## src/rtl/sys_ctrl_pkg.sv

```systemverilog
`default_nettype none
// ============================================================================
// Module   : sys_ctrl_pkg
// Brief    : Shared constants and types for the system command controller:
//            command codes, ALU operand addresses, ALU function codes and
//            the controller FSM state encoding.
// Revision : 1.0 - initial release
// ============================================================================
package sys_ctrl_pkg;

  // Command bytes recognised in IDLE
  localparam logic [7:0] CMD_WR      = 8'hAA;
  localparam logic [7:0] CMD_RD      = 8'hBB;
  localparam logic [7:0] CMD_ALU_OP  = 8'hCC;
  localparam logic [7:0] CMD_ALU_NOP = 8'hDD;

  // Register-file locations holding the ALU operands
  localparam int unsigned ALU_OPA_ADDR = 0;
  localparam int unsigned ALU_OPB_ADDR = 1;

  // ALU function codes
  typedef enum logic [3:0] {
    FUN_ADD    = 4'd0,
    FUN_SUB    = 4'd1,
    FUN_MUL    = 4'd2,
    FUN_DIV    = 4'd3,
    FUN_AND    = 4'd4,
    FUN_OR     = 4'd5,
    FUN_NAND   = 4'd6,
    FUN_NOR    = 4'd7,
    FUN_XOR    = 4'd8,
    FUN_XNOR   = 4'd9,
    FUN_CMP_EQ = 4'd10,
    FUN_CMP_GT = 4'd11,
    FUN_CMP_LT = 4'd12,
    FUN_SHR    = 4'd13,
    FUN_SHL    = 4'd14,
    FUN_NOP    = 4'd15
  } alu_fun_t;

  // Controller FSM states
  typedef enum logic [3:0] {
    ST_IDLE     = 4'd0,
    ST_WR_ADDR  = 4'd1,
    ST_WR_DATA  = 4'd2,
    ST_RD_ADDR  = 4'd3,
    ST_RD_WAIT  = 4'd4,
    ST_ALU_A    = 4'd5,
    ST_ALU_B    = 4'd6,
    ST_ALU_FUN  = 4'd7,
    ST_ALU_WAIT = 4'd8,
    ST_TX_BYTE0 = 4'd9,
    ST_TX_BYTE1 = 4'd10
  } state_t;

endpackage
`default_nettype wire

```

## src/rtl/ctrl_tx_seq.sv

```systemverilog
`default_nettype none
// ============================================================================
// Module   : ctrl_tx_seq
// Brief    : Response byte sequencer. Captures a one- or two-byte response,
//            emits it low byte first into the TX FIFO while honouring
//            TX_FULL, and reports progress back to the controller FSM.
// Revision : 1.0 - initial release
// ============================================================================
module ctrl_tx_seq
  import sys_ctrl_pkg::*;
#(
  parameter int DATA_WIDTH = 8
) (
  input  logic                    clk,
  input  logic                    rst,
  input  logic                    i_load,
  input  logic [2*DATA_WIDTH-1:0] i_data,
  input  logic                    i_two,
  input  logic                    i_tx_full,
  output logic [DATA_WIDTH-1:0]   o_tx_p_data,
  output logic                    o_tx_d_vld,
  output logic                    o_done,
  output logic                    o_lo_sent
);

  logic [2*DATA_WIDTH-1:0] r_buf;
  logic [1:0]              r_cnt;
  logic [DATA_WIDTH-1:0]   r_tx_p_data;
  logic                    r_tx_d_vld;

  // Load a response and push out one byte per cycle whenever the FIFO has room;
  // a byte offered on the load cycle goes out immediately to keep latency at one.
  always_ff @(posedge clk or posedge rst) begin
    if (rst) begin
      r_buf       <= '0;
      r_cnt       <= 2'd0;
      r_tx_p_data <= '0;
      r_tx_d_vld  <= 1'b0;
    end else begin
      r_tx_d_vld <= 1'b0;
      if (i_load) begin
        if (!i_tx_full) begin
          r_tx_p_data <= i_data[DATA_WIDTH-1:0];
          r_tx_d_vld  <= 1'b1;
          r_buf       <= {{DATA_WIDTH{1'b0}}, i_data[2*DATA_WIDTH-1:DATA_WIDTH]};
          r_cnt       <= i_two ? 2'd1 : 2'd0;
        end else begin
          r_buf <= i_data;
          r_cnt <= i_two ? 2'd2 : 2'd1;
        end
      end else if ((r_cnt != 2'd0) && !i_tx_full) begin
        r_tx_p_data <= r_buf[DATA_WIDTH-1:0];
        r_tx_d_vld  <= 1'b1;
        r_buf       <= {{DATA_WIDTH{1'b0}}, r_buf[2*DATA_WIDTH-1:DATA_WIDTH]};
        r_cnt       <= r_cnt - 2'd1;
      end
    end
  end

  assign o_tx_p_data = r_tx_p_data;
  assign o_tx_d_vld  = r_tx_d_vld;
  assign o_done      = (r_cnt == 2'd0);
  assign o_lo_sent   = (r_cnt != 2'd2);

endmodule
`default_nettype wire

```

## src/rtl/sys_cmd_ctrl.sv

```systemverilog
`default_nettype none
// ============================================================================
// Module   : sys_cmd_ctrl
// Brief    : Command controller between UART RX/TX, register file and ALU.
//            Decodes write / read / ALU-op / ALU-no-operand commands,
//            sequences RF and ALU accesses, returns results as TX bytes.
// Revision : 1.0 - initial release
// ============================================================================
module sys_cmd_ctrl
  import sys_ctrl_pkg::*;
#(
  parameter int DATA_WIDTH = 8,
  parameter int ADDR_WIDTH = 4,
  parameter int FUN_WIDTH  = 4
) (
  input  logic                    CLK,
  input  logic                    RST,
  input  logic [DATA_WIDTH-1:0]   RX_P_DATA,
  input  logic                    RX_D_VLD,
  output logic                    RF_WR_EN,
  output logic                    RF_RD_EN,
  output logic [ADDR_WIDTH-1:0]   RF_ADDRESS,
  output logic [DATA_WIDTH-1:0]   RF_WR_DATA,
  input  logic [DATA_WIDTH-1:0]   RF_RD_DATA,
  input  logic                    RF_RD_DATA_VLD,
  output logic                    ALU_EN,
  output logic [FUN_WIDTH-1:0]    ALU_FUN,
  output logic                    ALU_CLK_EN,
  input  logic [2*DATA_WIDTH-1:0] ALU_OUT,
  input  logic                    ALU_OUT_VLD,
  output logic [DATA_WIDTH-1:0]   TX_P_DATA,
  output logic                    TX_D_VLD,
  input  logic                    TX_FULL
);

  state_t                  r_state;
  logic                    r_wr_en;
  logic                    r_rd_en;
  logic                    r_alu_en;
  logic                    r_alu_clk_en;
  logic [ADDR_WIDTH-1:0]   r_address;
  logic [DATA_WIDTH-1:0]   r_wr_data;
  logic [FUN_WIDTH-1:0]    r_alu_fun;
  logic                    r_two;

  logic                    w_tx_load;
  logic                    w_tx_two;
  logic [2*DATA_WIDTH-1:0] w_tx_data;
  logic                    w_tx_done;
  logic                    w_tx_lo_sent;

  // A response is captured the cycle its source data is valid in a wait state
  always_comb begin
    w_tx_load = 1'b0;
    w_tx_two  = 1'b0;
    w_tx_data = ALU_OUT;
    if ((r_state == ST_RD_WAIT) && RF_RD_DATA_VLD) begin
      w_tx_load = 1'b1;
      w_tx_data = {{DATA_WIDTH{1'b0}}, RF_RD_DATA};
    end else if ((r_state == ST_ALU_WAIT) && ALU_OUT_VLD) begin
      w_tx_load = 1'b1;
      w_tx_two  = 1'b1;
    end
  end

  // Command decode and access sequencing; strobes default low so each is one cycle
  always_ff @(posedge CLK or posedge RST) begin
    if (RST) begin
      r_state      <= ST_IDLE;
      r_wr_en      <= 1'b0;
      r_rd_en      <= 1'b0;
      r_alu_en     <= 1'b0;
      r_alu_clk_en <= 1'b0;
      r_address    <= '0;
      r_wr_data    <= '0;
      r_alu_fun    <= '0;
      r_two        <= 1'b0;
    end else begin
      r_wr_en  <= 1'b0;
      r_rd_en  <= 1'b0;
      r_alu_en <= 1'b0;
      case (r_state)
        ST_IDLE: begin
          if (RX_D_VLD) begin
            if (RX_P_DATA == DATA_WIDTH'(CMD_WR)) begin
              r_state <= ST_WR_ADDR;
            end else if (RX_P_DATA == DATA_WIDTH'(CMD_RD)) begin
              r_state <= ST_RD_ADDR;
            end else if (RX_P_DATA == DATA_WIDTH'(CMD_ALU_OP)) begin
              r_state <= ST_ALU_A;
            end else if (RX_P_DATA == DATA_WIDTH'(CMD_ALU_NOP)) begin
              r_state      <= ST_ALU_FUN;
              r_alu_clk_en <= 1'b1;
            end
          end
        end
        ST_WR_ADDR: begin
          if (RX_D_VLD) begin
            r_address <= RX_P_DATA[ADDR_WIDTH-1:0];
            r_state   <= ST_WR_DATA;
          end
        end
        ST_WR_DATA: begin
          if (RX_D_VLD) begin
            r_wr_data <= RX_P_DATA;
            r_wr_en   <= 1'b1;
            r_state   <= ST_IDLE;
          end
        end
        ST_RD_ADDR: begin
          if (RX_D_VLD) begin
            r_address <= RX_P_DATA[ADDR_WIDTH-1:0];
            r_rd_en   <= 1'b1;
            r_state   <= ST_RD_WAIT;
          end
        end
        ST_RD_WAIT: begin
          if (RF_RD_DATA_VLD) begin
            r_two   <= 1'b0;
            r_state <= ST_TX_BYTE0;
          end
        end
        ST_ALU_A: begin
          if (RX_D_VLD) begin
            r_address <= ADDR_WIDTH'(ALU_OPA_ADDR);
            r_wr_data <= RX_P_DATA;
            r_wr_en   <= 1'b1;
            r_state   <= ST_ALU_B;
          end
        end
        ST_ALU_B: begin
          if (RX_D_VLD) begin
            r_address    <= ADDR_WIDTH'(ALU_OPB_ADDR);
            r_wr_data    <= RX_P_DATA;
            r_wr_en      <= 1'b1;
            r_alu_clk_en <= 1'b1;
            r_state      <= ST_ALU_FUN;
          end
        end
        ST_ALU_FUN: begin
          if (RX_D_VLD) begin
            r_alu_fun <= RX_P_DATA[FUN_WIDTH-1:0];
            r_alu_en  <= 1'b1;
            r_state   <= ST_ALU_WAIT;
          end
        end
        ST_ALU_WAIT: begin
          if (ALU_OUT_VLD) begin
            r_alu_clk_en <= 1'b0;
            r_two        <= 1'b1;
            r_state      <= ST_TX_BYTE0;
          end
        end
        ST_TX_BYTE0: begin
          if (r_two) begin
            if (w_tx_lo_sent) r_state <= ST_TX_BYTE1;
          end else if (w_tx_done) begin
            r_state <= ST_IDLE;
          end
        end
        ST_TX_BYTE1: begin
          if (w_tx_done) r_state <= ST_IDLE;
        end
        default: r_state <= ST_IDLE;
      endcase
    end
  end

  ctrl_tx_seq #(
    .DATA_WIDTH (DATA_WIDTH)
  ) u_tx_seq (
    .clk         (CLK),
    .rst         (RST),
    .i_load      (w_tx_load),
    .i_data      (w_tx_data),
    .i_two       (w_tx_two),
    .i_tx_full   (TX_FULL),
    .o_tx_p_data (TX_P_DATA),
    .o_tx_d_vld  (TX_D_VLD),
    .o_done      (w_tx_done),
    .o_lo_sent   (w_tx_lo_sent)
  );

  assign RF_WR_EN   = r_wr_en;
  assign RF_RD_EN   = r_rd_en;
  assign RF_ADDRESS = r_address;
  assign RF_WR_DATA = r_wr_data;
  assign ALU_EN     = r_alu_en;
  assign ALU_FUN    = r_alu_fun;
  assign ALU_CLK_EN = r_alu_clk_en;

endmodule
`default_nettype wire

```

## config.mk

```make
export PLATFORM = asap7
export DESIGN_NAME = sys_cmd_ctrl
export DESIGN_NICKNAME = d
export VERILOG_FILES = /design/src/rtl/sys_ctrl_pkg.sv /design/src/rtl/ctrl_tx_seq.sv /design/src/rtl/sys_cmd_ctrl.sv
export SDC_FILE = /design/constraint.sdc
export NUM_CORES = 1
export LEC_CHECK = 0
export BUFFER_PORTS_ARGS = -buffer_cell BUFx2_ASAP7_75t_R
export CAP_MARGIN = 20
export CORE_UTILIZATION = 61
export CORNER = TC
export CTS_CLUSTER_DIAMETER = 25
export DETAILED_ROUTE_END_ITERATION = 12
export PLACE_DENSITY = 0.94
export SLEW_MARGIN = 40
export SYNTH_ARGS = -nofsm -noshare
export SYNTH_HDL_FRONTEND = slang
export SYNTH_SLANG_ARGS = --single-unit
export TNS_END_PERCENT = 50
```

## constraint.sdc

```tcl
# times in ps, capacitances in fF
create_clock -name CLK -period 580 [get_ports CLK]
set_input_delay 87 -clock CLK [delete_from_list [all_inputs] [get_ports CLK]]
set_output_delay 87 -clock CLK [all_outputs]
set_load 1 [all_outputs]
```

# Word level (Yosys, flattened, before mapping)
# Cells that the tools add are included.
dict set report word_totals {
  register_bits 52
  in_bits 38
  out_inout_bits 29
  elab_cells 119
}
dict set report classes {
  addsub 1
  eq_ne 32
  n_mux 53
  n_reduce_logical 20
}
# operator count
set ops {}
lappend ops {{4-bit two-way mux} 18}
lappend ops {{16-bit two-way mux} 4}
lappend ops {{4-bit case mux with 11 select lines} 1}
lappend ops {{8-bit equality test, second input constant} 4}
lappend ops {{2-bit inequality test, second input constant} 15}
lappend ops {{8-bit two-way mux} 3}
lappend ops {{1-bit two-way mux} 20}
lappend ops {{4-bit by 3-bit equality test with 1-bit output, second input constant} 4}
lappend ops {{4-bit equality test, second input constant} 3}
lappend ops {{4-bit case mux with 3 select lines} 1}
lappend ops {{11-bit AND reduction} 1}
lappend ops {{4-bit by 2-bit equality test with 1-bit output, second input constant} 2}
lappend ops {{2-bit two-way mux} 4}
lappend ops {{8-bit AND reduction} 1}
lappend ops {{2-bit AND reduction} 3}
lappend ops {{2-bit nonzero test} 3}
lappend ops {{3-bit nonzero test} 2}
lappend ops {{5-bit inequality test, second input constant} 1}
lappend ops {{4-bit by 1-bit equality test with 1-bit output, second input constant} 1}
lappend ops {{4-bit zero test} 1}
lappend ops {{4-bit AND reduction} 1}
lappend ops {{1-bit logical AND} 3}
lappend ops {{3-bit by 2-bit inequality test with 1-bit output, second input constant} 1}
lappend ops {{1-bit case mux with 3 select lines} 1}
lappend ops {{8 further kinds} 8}

# Longest topological paths before layout
# Gate-level depths: netlist of the first run.
dict set report depth {
  depth_word 7
  ltp_mapped 8
  depth_no_buf 6
}

# Modules after synthesis
# From an unflattened synthesis of the first run, not the netlist that was laid out.
dict set report hier_totals {
  hier_cells 330
  hier_area_um2 44.236
}
# mod n_inst cells_each area_each_um2 seq_area_each_um2
set by_module_without_submodules {}
lappend by_module_without_submodules {sys_cmd_ctrl 1 187 23.474 9.477}
lappend by_module_without_submodules {ctrl_tx_seq 1 143 20.762 10.235}

# Worst setup path after synthesis of the first run
# OpenSTA, ideal clock, no wires.
dict set report synth_timing {
  path_type {reg2reg}
  startpoint {register r_state[2]}
  endpoint {register u_tx_seq.r_buf[1]}
  setup_ps 26.0
  t_arrival_ps 263.1
  required_time_ps 554.0
  slack_ps 290.9
  stages_incl_launch_ff 8
  n_path_buf 1
  synth_period_minus_slack_ps 289.1
  path_cell_list {DFFASRHQNx1 > INVx4 > AND3x2 > OAI21x1 > OA21x2 > BUFx6f > AO21x1 > OAI22x1}
}
dict set report synth_via {
  elab_chain_len 5
  word_cells_on_any_way 10
  cone_classes {eq/ne: 2; mux: 5; reduce/logical: 3}
}
# item line_no
set synth_rtl {}
lappend synth_rtl {{start, declared} sys_cmd_ctrl.sv:36} ;# state_t r_state;
lappend synth_rtl {{start signal, assigned} sys_cmd_ctrl.sv:69} ;# r_state <= ST_IDLE;
lappend synth_rtl {{start signal, assigned} sys_cmd_ctrl.sv:86} ;# r_state <= ST_WR_ADDR;
lappend synth_rtl {{start signal, assigned} sys_cmd_ctrl.sv:88} ;# r_state <= ST_RD_ADDR;
lappend synth_rtl {{4-bit by 3-bit equality test with 1-bit output / 4-bit equality test (equally long branches)} {sys_cmd_ctrl.sv:57, sys_cmd_ctrl.sv:60}}
lappend synth_rtl {{1-bit logical AND, on equally long branches} {sys_cmd_ctrl.sv:57, sys_cmd_ctrl.sv:60}}
lappend synth_rtl {{16-bit two-way mux / 1-bit two-way mux (equally long branches)} {sys_cmd_ctrl.sv:57, sys_cmd_ctrl.sv:60}}
lappend synth_rtl {{16-bit two-way mux / 1-bit two-way mux (equally long branches)} {ctrl_tx_seq.sv:42, sys_cmd_ctrl.sv:57}}
lappend synth_rtl {{16-bit two-way mux / 2-bit nonzero test (equally long branches)} --}
lappend synth_rtl {{end signal, assigned} ctrl_tx_seq.sv:45} ;# r_buf <= {{DATA_WIDTH{1'b0}}, i_data[2*DATA_WIDTH-1:DATA_WIDTH]};
lappend synth_rtl {{end signal, assigned} ctrl_tx_seq.sv:48} ;# r_buf <= i_data;
lappend synth_rtl {{end signal, assigned} ctrl_tx_seq.sv:54} ;# r_buf <= {{DATA_WIDTH{1'b0}}, r_buf[2*DATA_WIDTH-1:DATA_WIDTH]};
lappend synth_rtl {{end, declared} ctrl_tx_seq.sv:26} ;# logic [2*DATA_WIDTH-1:0] r_buf;
# Parallel ways exist; a longest one is shown, timed or not.
# A chain may end at the register's enable or synchronous reset.

# Final worst setup path of the first run
dict set report layout_timing {
  startpoint {register r_state[2]}
  endpoint {register u_tx_seq.r_tx_p_data[3], in the netlist u_tx_seq.o_tx_p_data[3]}
}
dict set report layout_via {
  elab_chain_len 6
  word_cells_on_any_way 12
  cone_classes {eq/ne: 3; mux: 5; reduce/logical: 4}
}
# item line_no
set layout_rtl {}
lappend layout_rtl {{4-bit equality test} sys_cmd_ctrl.sv:60} ;# end else if ((r_state == ST_ALU_WAIT) && ALU_OUT_VLD) begin
lappend layout_rtl {{1-bit logical AND} sys_cmd_ctrl.sv:60}
lappend layout_rtl {{1-bit two-way mux} sys_cmd_ctrl.sv:60}
lappend layout_rtl {{1-bit two-way mux} sys_cmd_ctrl.sv:57} ;# if ((r_state == ST_RD_WAIT) && RF_RD_DATA_VLD) begin
lappend layout_rtl {{2-bit inequality test (no source line) / 2-bit nonzero test (equally long branches)} --}
lappend layout_rtl {{2-bit AND reduction (no source line)} --}
lappend layout_rtl {{end signal, assigned} ctrl_tx_seq.sv:43} ;# r_tx_p_data <= i_data[DATA_WIDTH-1:0];
lappend layout_rtl {{end signal, assigned} ctrl_tx_seq.sv:52} ;# r_tx_p_data <= r_buf[DATA_WIDTH-1:0];
lappend layout_rtl {{end, declared} ctrl_tx_seq.sv:28} ;# logic [DATA_WIDTH-1:0] r_tx_p_data;
# Parallel ways exist; a longest one is shown, timed or not. The select of a mux whose other input is x is not followed.

==> results of run 1 <==
==> layer usage <==
layer  vias up  track usage  wire [um]
M1        1277            -          -
M6           0            0          0
M5           0       0.0342         41
M7           -            0          0
M4          49       0.0277         94
M3         239        0.200        432
M2        1760        0.221        300
==> power by group through the flow <==
| stage | clock [mW] | combinational, mW | sequential [mW] |
|---|---|---|---|
| after floorplan | 0 | 0.233 | 0.176 |
| after global placement | 0 | 0.258 | 0.191 |
| after detailed placement | 0 | 0.263 | 0.193 |
| after CTS | 0.0513 | 0.264 | 0.189 |
| after global routing | 0.0536 | 0.278 | 0.192 |
| final | 0.0511 | 0.264 | 0.189 |
==> cells in the final DEF (no fill, tap or decap), drive strengths merged <==
cell,synthesis,layout
AND2,22,22
AND3,18,18
AND4,6,6
AND5,3,3
AO21,42,42
AO221,2,2
AO32,8,8
AOI21,3,3
AOI211,9,9
BUF,17,74
DFFASRHQN,52,52
INV,55,56
NAND2,18,18
NOR2,5,5
OA21,30,30
OA211,2,2
OA33,1,1
OAI21,4,4
OAI22,8,8
OR2,10,10
OR3,5,5
OR4,4,4
TIEHI,1,52
XNOR2,1,1
XOR2,2,2
==> final cells by class <==
cell class              instances  area (um2)
multi-input cells             203        20.6
flip-flops and latches         52        19.7
fillers                       371        18.4
repair buffers                 67        4.90
inverters                      55        2.57
tie cells                      52        2.27
well taps                      62        1.81
clock buffers                   7       0.642
clock inverters                 1      0.0729
==> path summary, 6_finish.rpt <==
check                           cells after the start               from  slack [ps]                       to
worst max-delay path                                7         r_state[2]         171  u_tx_seq.o_tx_p_data[3]
min in group asynchronous                           2                RST          54  u_tx_seq.o_tx_p_data[7]
worst min-delay path                                2        ALU_OUT[11]          45       u_tx_seq.r_buf[11]
worst max register to register                      7         r_state[2]         171  u_tx_seq.o_tx_p_data[3]
max in group asynchronous                           2                RST         479        u_tx_seq.r_buf[1]
worst min register to register                      1  u_tx_seq.r_buf[3]          57        u_tx_seq.r_buf[3]
==> kinds of logic (layout without fill, tap and decap cells) <==
family / after synthesis / count (layout) / share of synthesized area
AO/OA/AOI/OAI: 109 / 109 / 0.268
XOR/XNOR: 3 / 3 / 0.0111
buffers and inverters: 72 / 130 / 0.0918
flip-flops: 52 / 52 / 0.443
other: 1 / 52 / 0.000984
AND/OR/NAND/NOR: 91 / 91 / 0.185
==> metrics by stage <==
stage	area, um2	hold WS, ps	total power [mW]	setup slack, ps
floorplan	46.7	56.0	0.410	291
global placement	51.9	57.5	0.449	199
detailed placement	51.9	59.0	0.456	183
CTS	52.6	44.5	0.504	175
global route	52.6	43.7	0.523	162
finish	52.6	45.3	0.504	171
==> flip-flops by register name, summed over array words and instances (netlist names) <==
name                  cells
ALU_CLK_EN                1
ALU_EN                    1
ALU_FUN                   4
RF_ADDRESS                4
RF_RD_EN                  1
RF_WR_DATA                8
RF_WR_EN                  1
r_state                   4
r_two                     1
u_tx_seq.o_tx_d_vld       1
u_tx_seq.o_tx_p_data      8
u_tx_seq.r_buf           16
u_tx_seq.r_cnt            2
==> worst max-delay path, delay by kind of cell, from the launching register on <==
| kind | cells | cell delay (ps) |
|---|---|---|
| compound gates | 3 | 112 |
| simple gates | 2 | 60 |
| buf+inv | 2 | 88 |
| flops | 1 | 123 |
==> results.md, run 1 <==
- Crit path time final: 409 ps
- Slew Limit Fails: 0
- Antenna diodes: 0
- Setup bufs post-CTS: 0
- Final net count: 474
- Num rows: 31
- Synth async-reset ratio: 1.00
- CP Class: reg -> reg
- GRT Total Usage: 0.0986
- Static Leak: 35.9 nW
- CTS Root Cell: BUFx2
- # port buffers: 66
- Syn avg cell area: 0.136 um2
- Layout cell share with drive strength beyond 1: 0.343
- Synth cell count leaders: 52 x DFFASRHQNx1, 51 x INVx1, 42 x AO21x1, 30 x OA21x2, 22 x AND2x2
- Most used cell, CP: AO21x1
- Area contributors post-synth: DFFASRHQNx1 44%, AO21x1 8.3%, OA21x2 6.9%
- Combinational power share: 0.524
- Yosys top cell by area: DFFASRHQNx1
- Critical-path cell list: INVx4 -> AND3x2 -> OAI21x1 -> BUFx3 -> AO21x1 -> AND2x2 -> AO21x1
- Die W: 10.5 um
- Sequential area share after synthesis: 0.443
- # setup viols final: 0
- CTS tree: built
- DR iter-0 viols: 70
- Fin. Hold Viols: 0
- Top-count cell post-synth: DFFASRHQNx1
- Sink Count: 52
- Worst EP arrival: 451 ps
- Number of max-cap violations: 0
- Cell count after synthesis: 328
- Fin util: 0.741
- Post-Layout Cell Count: between 400 and 500
- Top cell type's share of synthesized area: 0.443
- Setup_tns: 0 ps
- Vias in the first global route: 3098
- Top-Level Pins: 67
- First-pass GRT wire length: 1440 um
- Post-CTS resize count: 0
- Crit Path Max Fanout: 27
- Switching share of power: 0.390
- Status: finished clean
- Synthesized area: around 44 um2
- Switching pwr: 0.197 mW
- Slowest Stage Delay on Critical Path: 123 ps
- DP Cell Count: around 490
- Starting Density: 0.627
- Via count: about 3300
- CP endpoint kind: flip-flop
- Clock buffer depth: 2
- Crit path launch type: flip-flop
- Htree depth: 2
- Pin count of the biggest net entering global routing: 53
- Clock skew: just over 6 ps
- Skew-Pair Late Insertion Delay: 58 ps
- Core Region: 71.0 um2
- First drt pass iteration count: 4
- Post-route ant nets: 0
- GPL Wtd Cong: 0.556
- Measured slew at the worst slew-check pin: 169 ps
- Hold WC Path Type: in -> reg
- Die Y: 10.5 um
- Data required, critical path: 622 ps
- Cell-internal power: between 0.3 and 0.4 mW
- CTS buffer count: 5
- Worst rel slew slack: 0.472
- VDD IR max: between 0.002 and 0.003 V
- FF+latch count, synth: 52
- Die footprint: 111 um2
- Unrepaired setup endpoints after global routing: no
- Crit-path slowest cell: DFFASRHQNx1
- DRC Markers: 0
- Main synth FF type: DFFASRHQNx1
- Synth unique cells: 32
- Dpl hpwl: 686 um
- Final period util: 0.706
- Area growth, synth to finish: 18.3%
- Yosys warns: 1
- Clock power share: 0.101
- Wirelength, routed: just under 900 um
- WL/cell: 1.74 um
- Maximum clock rate: 2440 MHz
- Hold buffer count at CTS: 0
- Seq pwr share: 0.375
- Total gr overflow: 0
- Avg Vias per Cell: 6.66
- PwrDens: approximately 9600 mW/mm2
- Clock-pin slew on the worst setup and hold paths: 45 ps
Note: power is estimated with default switching activity, not from simulation.
==> run 2, diff against run 1 <==
--- a/config.mk
+++ b/config.mk
@@ -5,13 +5,14 @@
 export SDC_FILE = /design/constraint.sdc
 export NUM_CORES = 1
 export LEC_CHECK = 0
+export ABC_AREA = 1
 export BUFFER_PORTS_ARGS = -buffer_cell BUFx2_ASAP7_75t_R
 export CAP_MARGIN = 20
-export CORE_UTILIZATION = 61
+export CORE_UTILIZATION = 57
 export CORNER = TC
 export CTS_CLUSTER_DIAMETER = 25
 export DETAILED_ROUTE_END_ITERATION = 12
-export PLACE_DENSITY = 0.94
+export PLACE_DENSITY = 0.88
 export SLEW_MARGIN = 40
 export SYNTH_ARGS = -nofsm -noshare
 export SYNTH_HDL_FRONTEND = slang
==> constraint.sdc (replaced) <==
# times in ps, capacitances in fF
create_clock -name CLK -period 420 [get_ports CLK]
set_input_delay 63 -clock CLK [delete_from_list [all_inputs] [get_ports CLK]]
set_output_delay 63 -clock CLK [all_outputs]
set_load 1 [all_outputs]
==> results.md, run 2 <==
- Htree depth: 2 (unchanged)
- Number of max-cap violations: 0 (unchanged)
- DP Cell Count: 568 (was 491)
- Total gr overflow: 0 (unchanged)
- Die W: 11.4 um (was 10.5 um)
- Fin. Hold Viols: 0 (unchanged)
- CP Class: reg -> reg (unchanged)
- Wirelength, routed: 946 um (was 870 um)
- WHS Endpoint: RF_WR_DATA[7] (was u_tx_seq.r_buf[11])
- Critical-path cell list: INVx5 -> NOR2x2 -> NAND2x2 -> NOR2x2 -> NOR2x2 -> INVx4 -> OR3x1 -> OAI21x1 (was INVx4 -> AND3x2 -> OAI21x1 -> BUFx3 -> AO21x1 -> AND2x2 -> AO21x1)
- Slew Limit Fails: 0 (unchanged)
- Main synth FF type: DFFASRHQNx1 (unchanged)
- Status: finished clean (unchanged)
- Most used cell, CP: NOR2x2 (was AO21x1)
- GRT Total Usage: 0.0914 (was 0.0986)
- Maximum clock rate: 2650 MHz (was 2440 MHz)
- Unrepaired setup endpoints after global routing: no (unchanged)
- Syn avg cell area: 0.127 um2 (was 0.136 um2)
- # setup viols final: 0 (unchanged)
- Synthesized area: 50.5 um2 (was 44.5 um2)
- Die footprint: 130 um2 (was 111 um2)
- Vias in the first global route: 3436 (was 3098)
- Data required, critical path: 458 ps (was 622 ps)
- Skew-Pair Late Insertion Delay: 59 ps (was 58 ps)
- WHS Path Cells: 2 (unchanged)
- Core Region: 85.8 um2 (was 71.0 um2)
- Reg-to-Reg End: u_tx_seq.r_buf[10] (was u_tx_seq.o_tx_p_data[3])
- DR iter-0 viols: 139 (was 70)
- Most frequent cells in the layout: 71 x BUFx2, 54 x OAI21x1, 54 x INVx1, 52 x DFFASRHQNx1, 52 x TIEHIx1 (was 72 x BUFx2, 52 x DFFASRHQNx1, 52 x TIEHIx1, 50 x INVx1, 42 x AO21x1)
- Layout cell share with drive strength beyond 1: 0.222 (was 0.343)
- Post-Layout Cell Count: 576 (was 499)
- Commonest non-fill, non-tap cell in the layout: BUFx2 (unchanged)
- Clock-pin slew on the worst setup and hold paths: 50 ps (was 45 ps)
- Starting Density: 0.589 (was 0.627)
- Reg2Reg Setup Slack: 43 ps (was 171 ps)
- HP Start: RX_P_DATA[7] (was ALU_OUT[11])
- CTS buffer count: 5 (unchanged)
- Synth cell count leaders: 55 x INVx1, 54 x OAI21x1, 52 x DFFASRHQNx1, 49 x NOR2x1, 47 x NAND2x1 (was 52 x DFFASRHQNx1, 51 x INVx1, 42 x AO21x1, 30 x OA21x2, 22 x AND2x2)
- Avg Vias per Cell: 6.43 (was 6.66)
- FF+latch count, synth: 52 (unchanged)
- Num rows: 34 (was 31)
- First drt pass iteration count: 3 (was 4)
- Area contributors post-synth: DFFASRHQNx1 39%, OAI21x1 12%, NOR2x1 8.5% (was DFFASRHQNx1 44%, AO21x1 8.3%, OA21x2 6.9%)
- Cell area after layout: 59.0 um2 (was 52.6 um2)
- PwrDens: 12400 mW/mm2 (was 9590 mW/mm2)
- Clock skew: 7.19 ps (was 6.23 ps)
- Final period util: 0.898 (was 0.706)
- Reg with most FFs: u_tx_seq.r_buf (unchanged)
- Dpl hpwl: 759 um (was 686 um)
- Setup_tns: 0 ps (unchanged)
- RR Startpoint: r_state[3] (was r_state[2])
- DRC Markers: 0 (unchanged)
- VDD IR max: 0.00324 V (was 0.00260 V)
- Crit path launch type: flip-flop (unchanged)
- Post-CTS resize count: 0 (unchanged)
- Static Leak: 39.9 nW (was 35.9 nW)
- Die Y: 11.4 um (was 10.5 um)
- Antenna diodes: 0 (unchanged)
- Clock buffer depth: 2 (unchanged)
- Yosys warns: 1 (unchanged)
- Yosys top cell by area: DFFASRHQNx1 (unchanged)
- # port buffers: 66 (unchanged)
- Top cell type's share of synthesized area: 0.390 (was 0.443)
- Worst EP arrival: 415 ps (was 451 ps)
- Slowest Stage Delay on Critical Path: 102 ps (was 123 ps)
- Setup ws final: 42.8 ps (was 171 ps)
- Crit path time final: 377 ps (was 409 ps)
- Crit Path Max Fanout: 25 (was 27)
- Post-route ant nets: 0 (unchanged)
- Via count: 3704 (was 3325)
- Measured slew at the worst slew-check pin: 158 ps (was 169 ps)
- CTS Root Cell: BUFx2 (unchanged)
- Sink Count: 52 (unchanged)
- Top-Level Pins: 67 (unchanged)
- CP endpoint kind: flip-flop (unchanged)
- Area growth, synth to finish: 16.8% (was 18.3%)
- Hold WC Path Type: in -> reg (unchanged)
- Cell count after synthesis: 397 (was 328)
- Pin count of the biggest net entering global routing: 53 (unchanged)
- CTS tree: built (unchanged)
- DP Area: 58.3 um2 (was 51.9 um2)
- Top-count cell post-synth: INVx1 (was DFFASRHQNx1)
- Crit-path slowest cell: DFFASRHQNx1 (unchanged)
- Hold buffer count at CTS: 0 (unchanged)
- Synth unique cells: 29 (was 32)
- Setup bufs post-CTS: 0 (unchanged)
- GPL Wtd Cong: 0.570 (was 0.556)
- DP Worst Slack: 59.1 ps (was 183 ps)
- First-pass GRT wire length: 1610 um (was 1440 um)
- WL/cell: 1.64 um (was 1.74 um)
- Synth async-reset ratio: 1.00 (unchanged)
- Max reg flops: 16 (unchanged)
- Worst rel slew slack: 0.505 (was 0.472)
- Final net count: 545 (was 474)
- Sequential area share after synthesis: 0.390 (was 0.443)
- R2R cell count: 8 (was 7)
## run 2: changes by cell type after synthesis, moves of 7 or more
| cell | previous run | this run |
|---|---|---|
| AND2x2 | 22 | 12 |
| AO21x1 | 42 | 28 |
| AO32x1 | 8 | 0 |
| AOI211x1 | 9 | 1 |
| AOI21x1 | 3 | 14 |
| NAND2x1 | 18 | 47 |
| NOR2x1 | 5 | 49 |
| OA21x2 | 30 | 12 |
| OAI21x1 | 4 | 54 |
| OAI22x1 | 8 | 1 |
| OR2x2 | 10 | 1 |
| OR3x1 | 5 | 20 |
## run 2: cell type report
cell class	instances	area, um2
Clock buffer	6	0.569
Clock inverter	2	0.160
Fill cell	477	26.7
Inverter	58	2.68
Multi-Input combinational cell	268	26.4
Sequential cell	52	19.7
Tap cell	68	1.98
Tie cell	52	2.27
Timing Repair Buffer	70	5.22
## run 2: worst max-delay path: cells and delay by family, from the launching register on
family,cells,cell delay [ps]
buf+inv,2,61
simple gates,5,170
flops,1,102
compound gates,1,10
## run 2: cell families (layout without fill, tap and decap cells)
group,Yosys count,in the layout,share of synthesized area
compound gates,112,112,0.241
buf+inv,76,136,0.0863
flops,52,52,0.390
other cells,1,52,0.000866
simple gates,156,156,0.282
## run 2: per-layer routing
layer,global-route usage,wire length [um]
M7,0,0
M6,0,0
M3,0.168,431
M4,0.0237,126
M2,0.229,345
M5,0.0305,43
## run 2: how the worst max path moves through the flow
stage	from	endpoint	slack [ps]
detailed placement	r_state[3]	u_tx_seq.r_buf[10]	59
global route	r_state[3]	u_tx_seq.r_buf[10]	32
CTS	r_state[3]	u_tx_seq.r_buf[10]	51
finish	r_state[3]	u_tx_seq.r_buf[10]	43
global placement	r_state[3]	u_tx_seq.r_buf[13]	66
floorplan	r_state[3]	u_tx_seq.r_buf[8]	96
## run 2: report_power, final
part | switching [mW] | leakage [nW] | internal (mW)
Combinational | 0.245 | 30.8 | 0.174
Clock | 0.0475 | 0.827 | 0.0245
Sequential | 0.0402 | 8.28 | 0.200
Total | 0.333 | 39.9 | 0.398
## run 2: through the flow
step                       util  power (mW)  hold WS (ps)
after floorplan               -       0.600          56.4
after global placement    0.680       0.658          60.9
after detailed placement  0.680       0.665          62.0
after CTS                 0.688       0.734          15.3
after global routing      0.688       0.764          12.4
final                     0.688       0.731          14.7
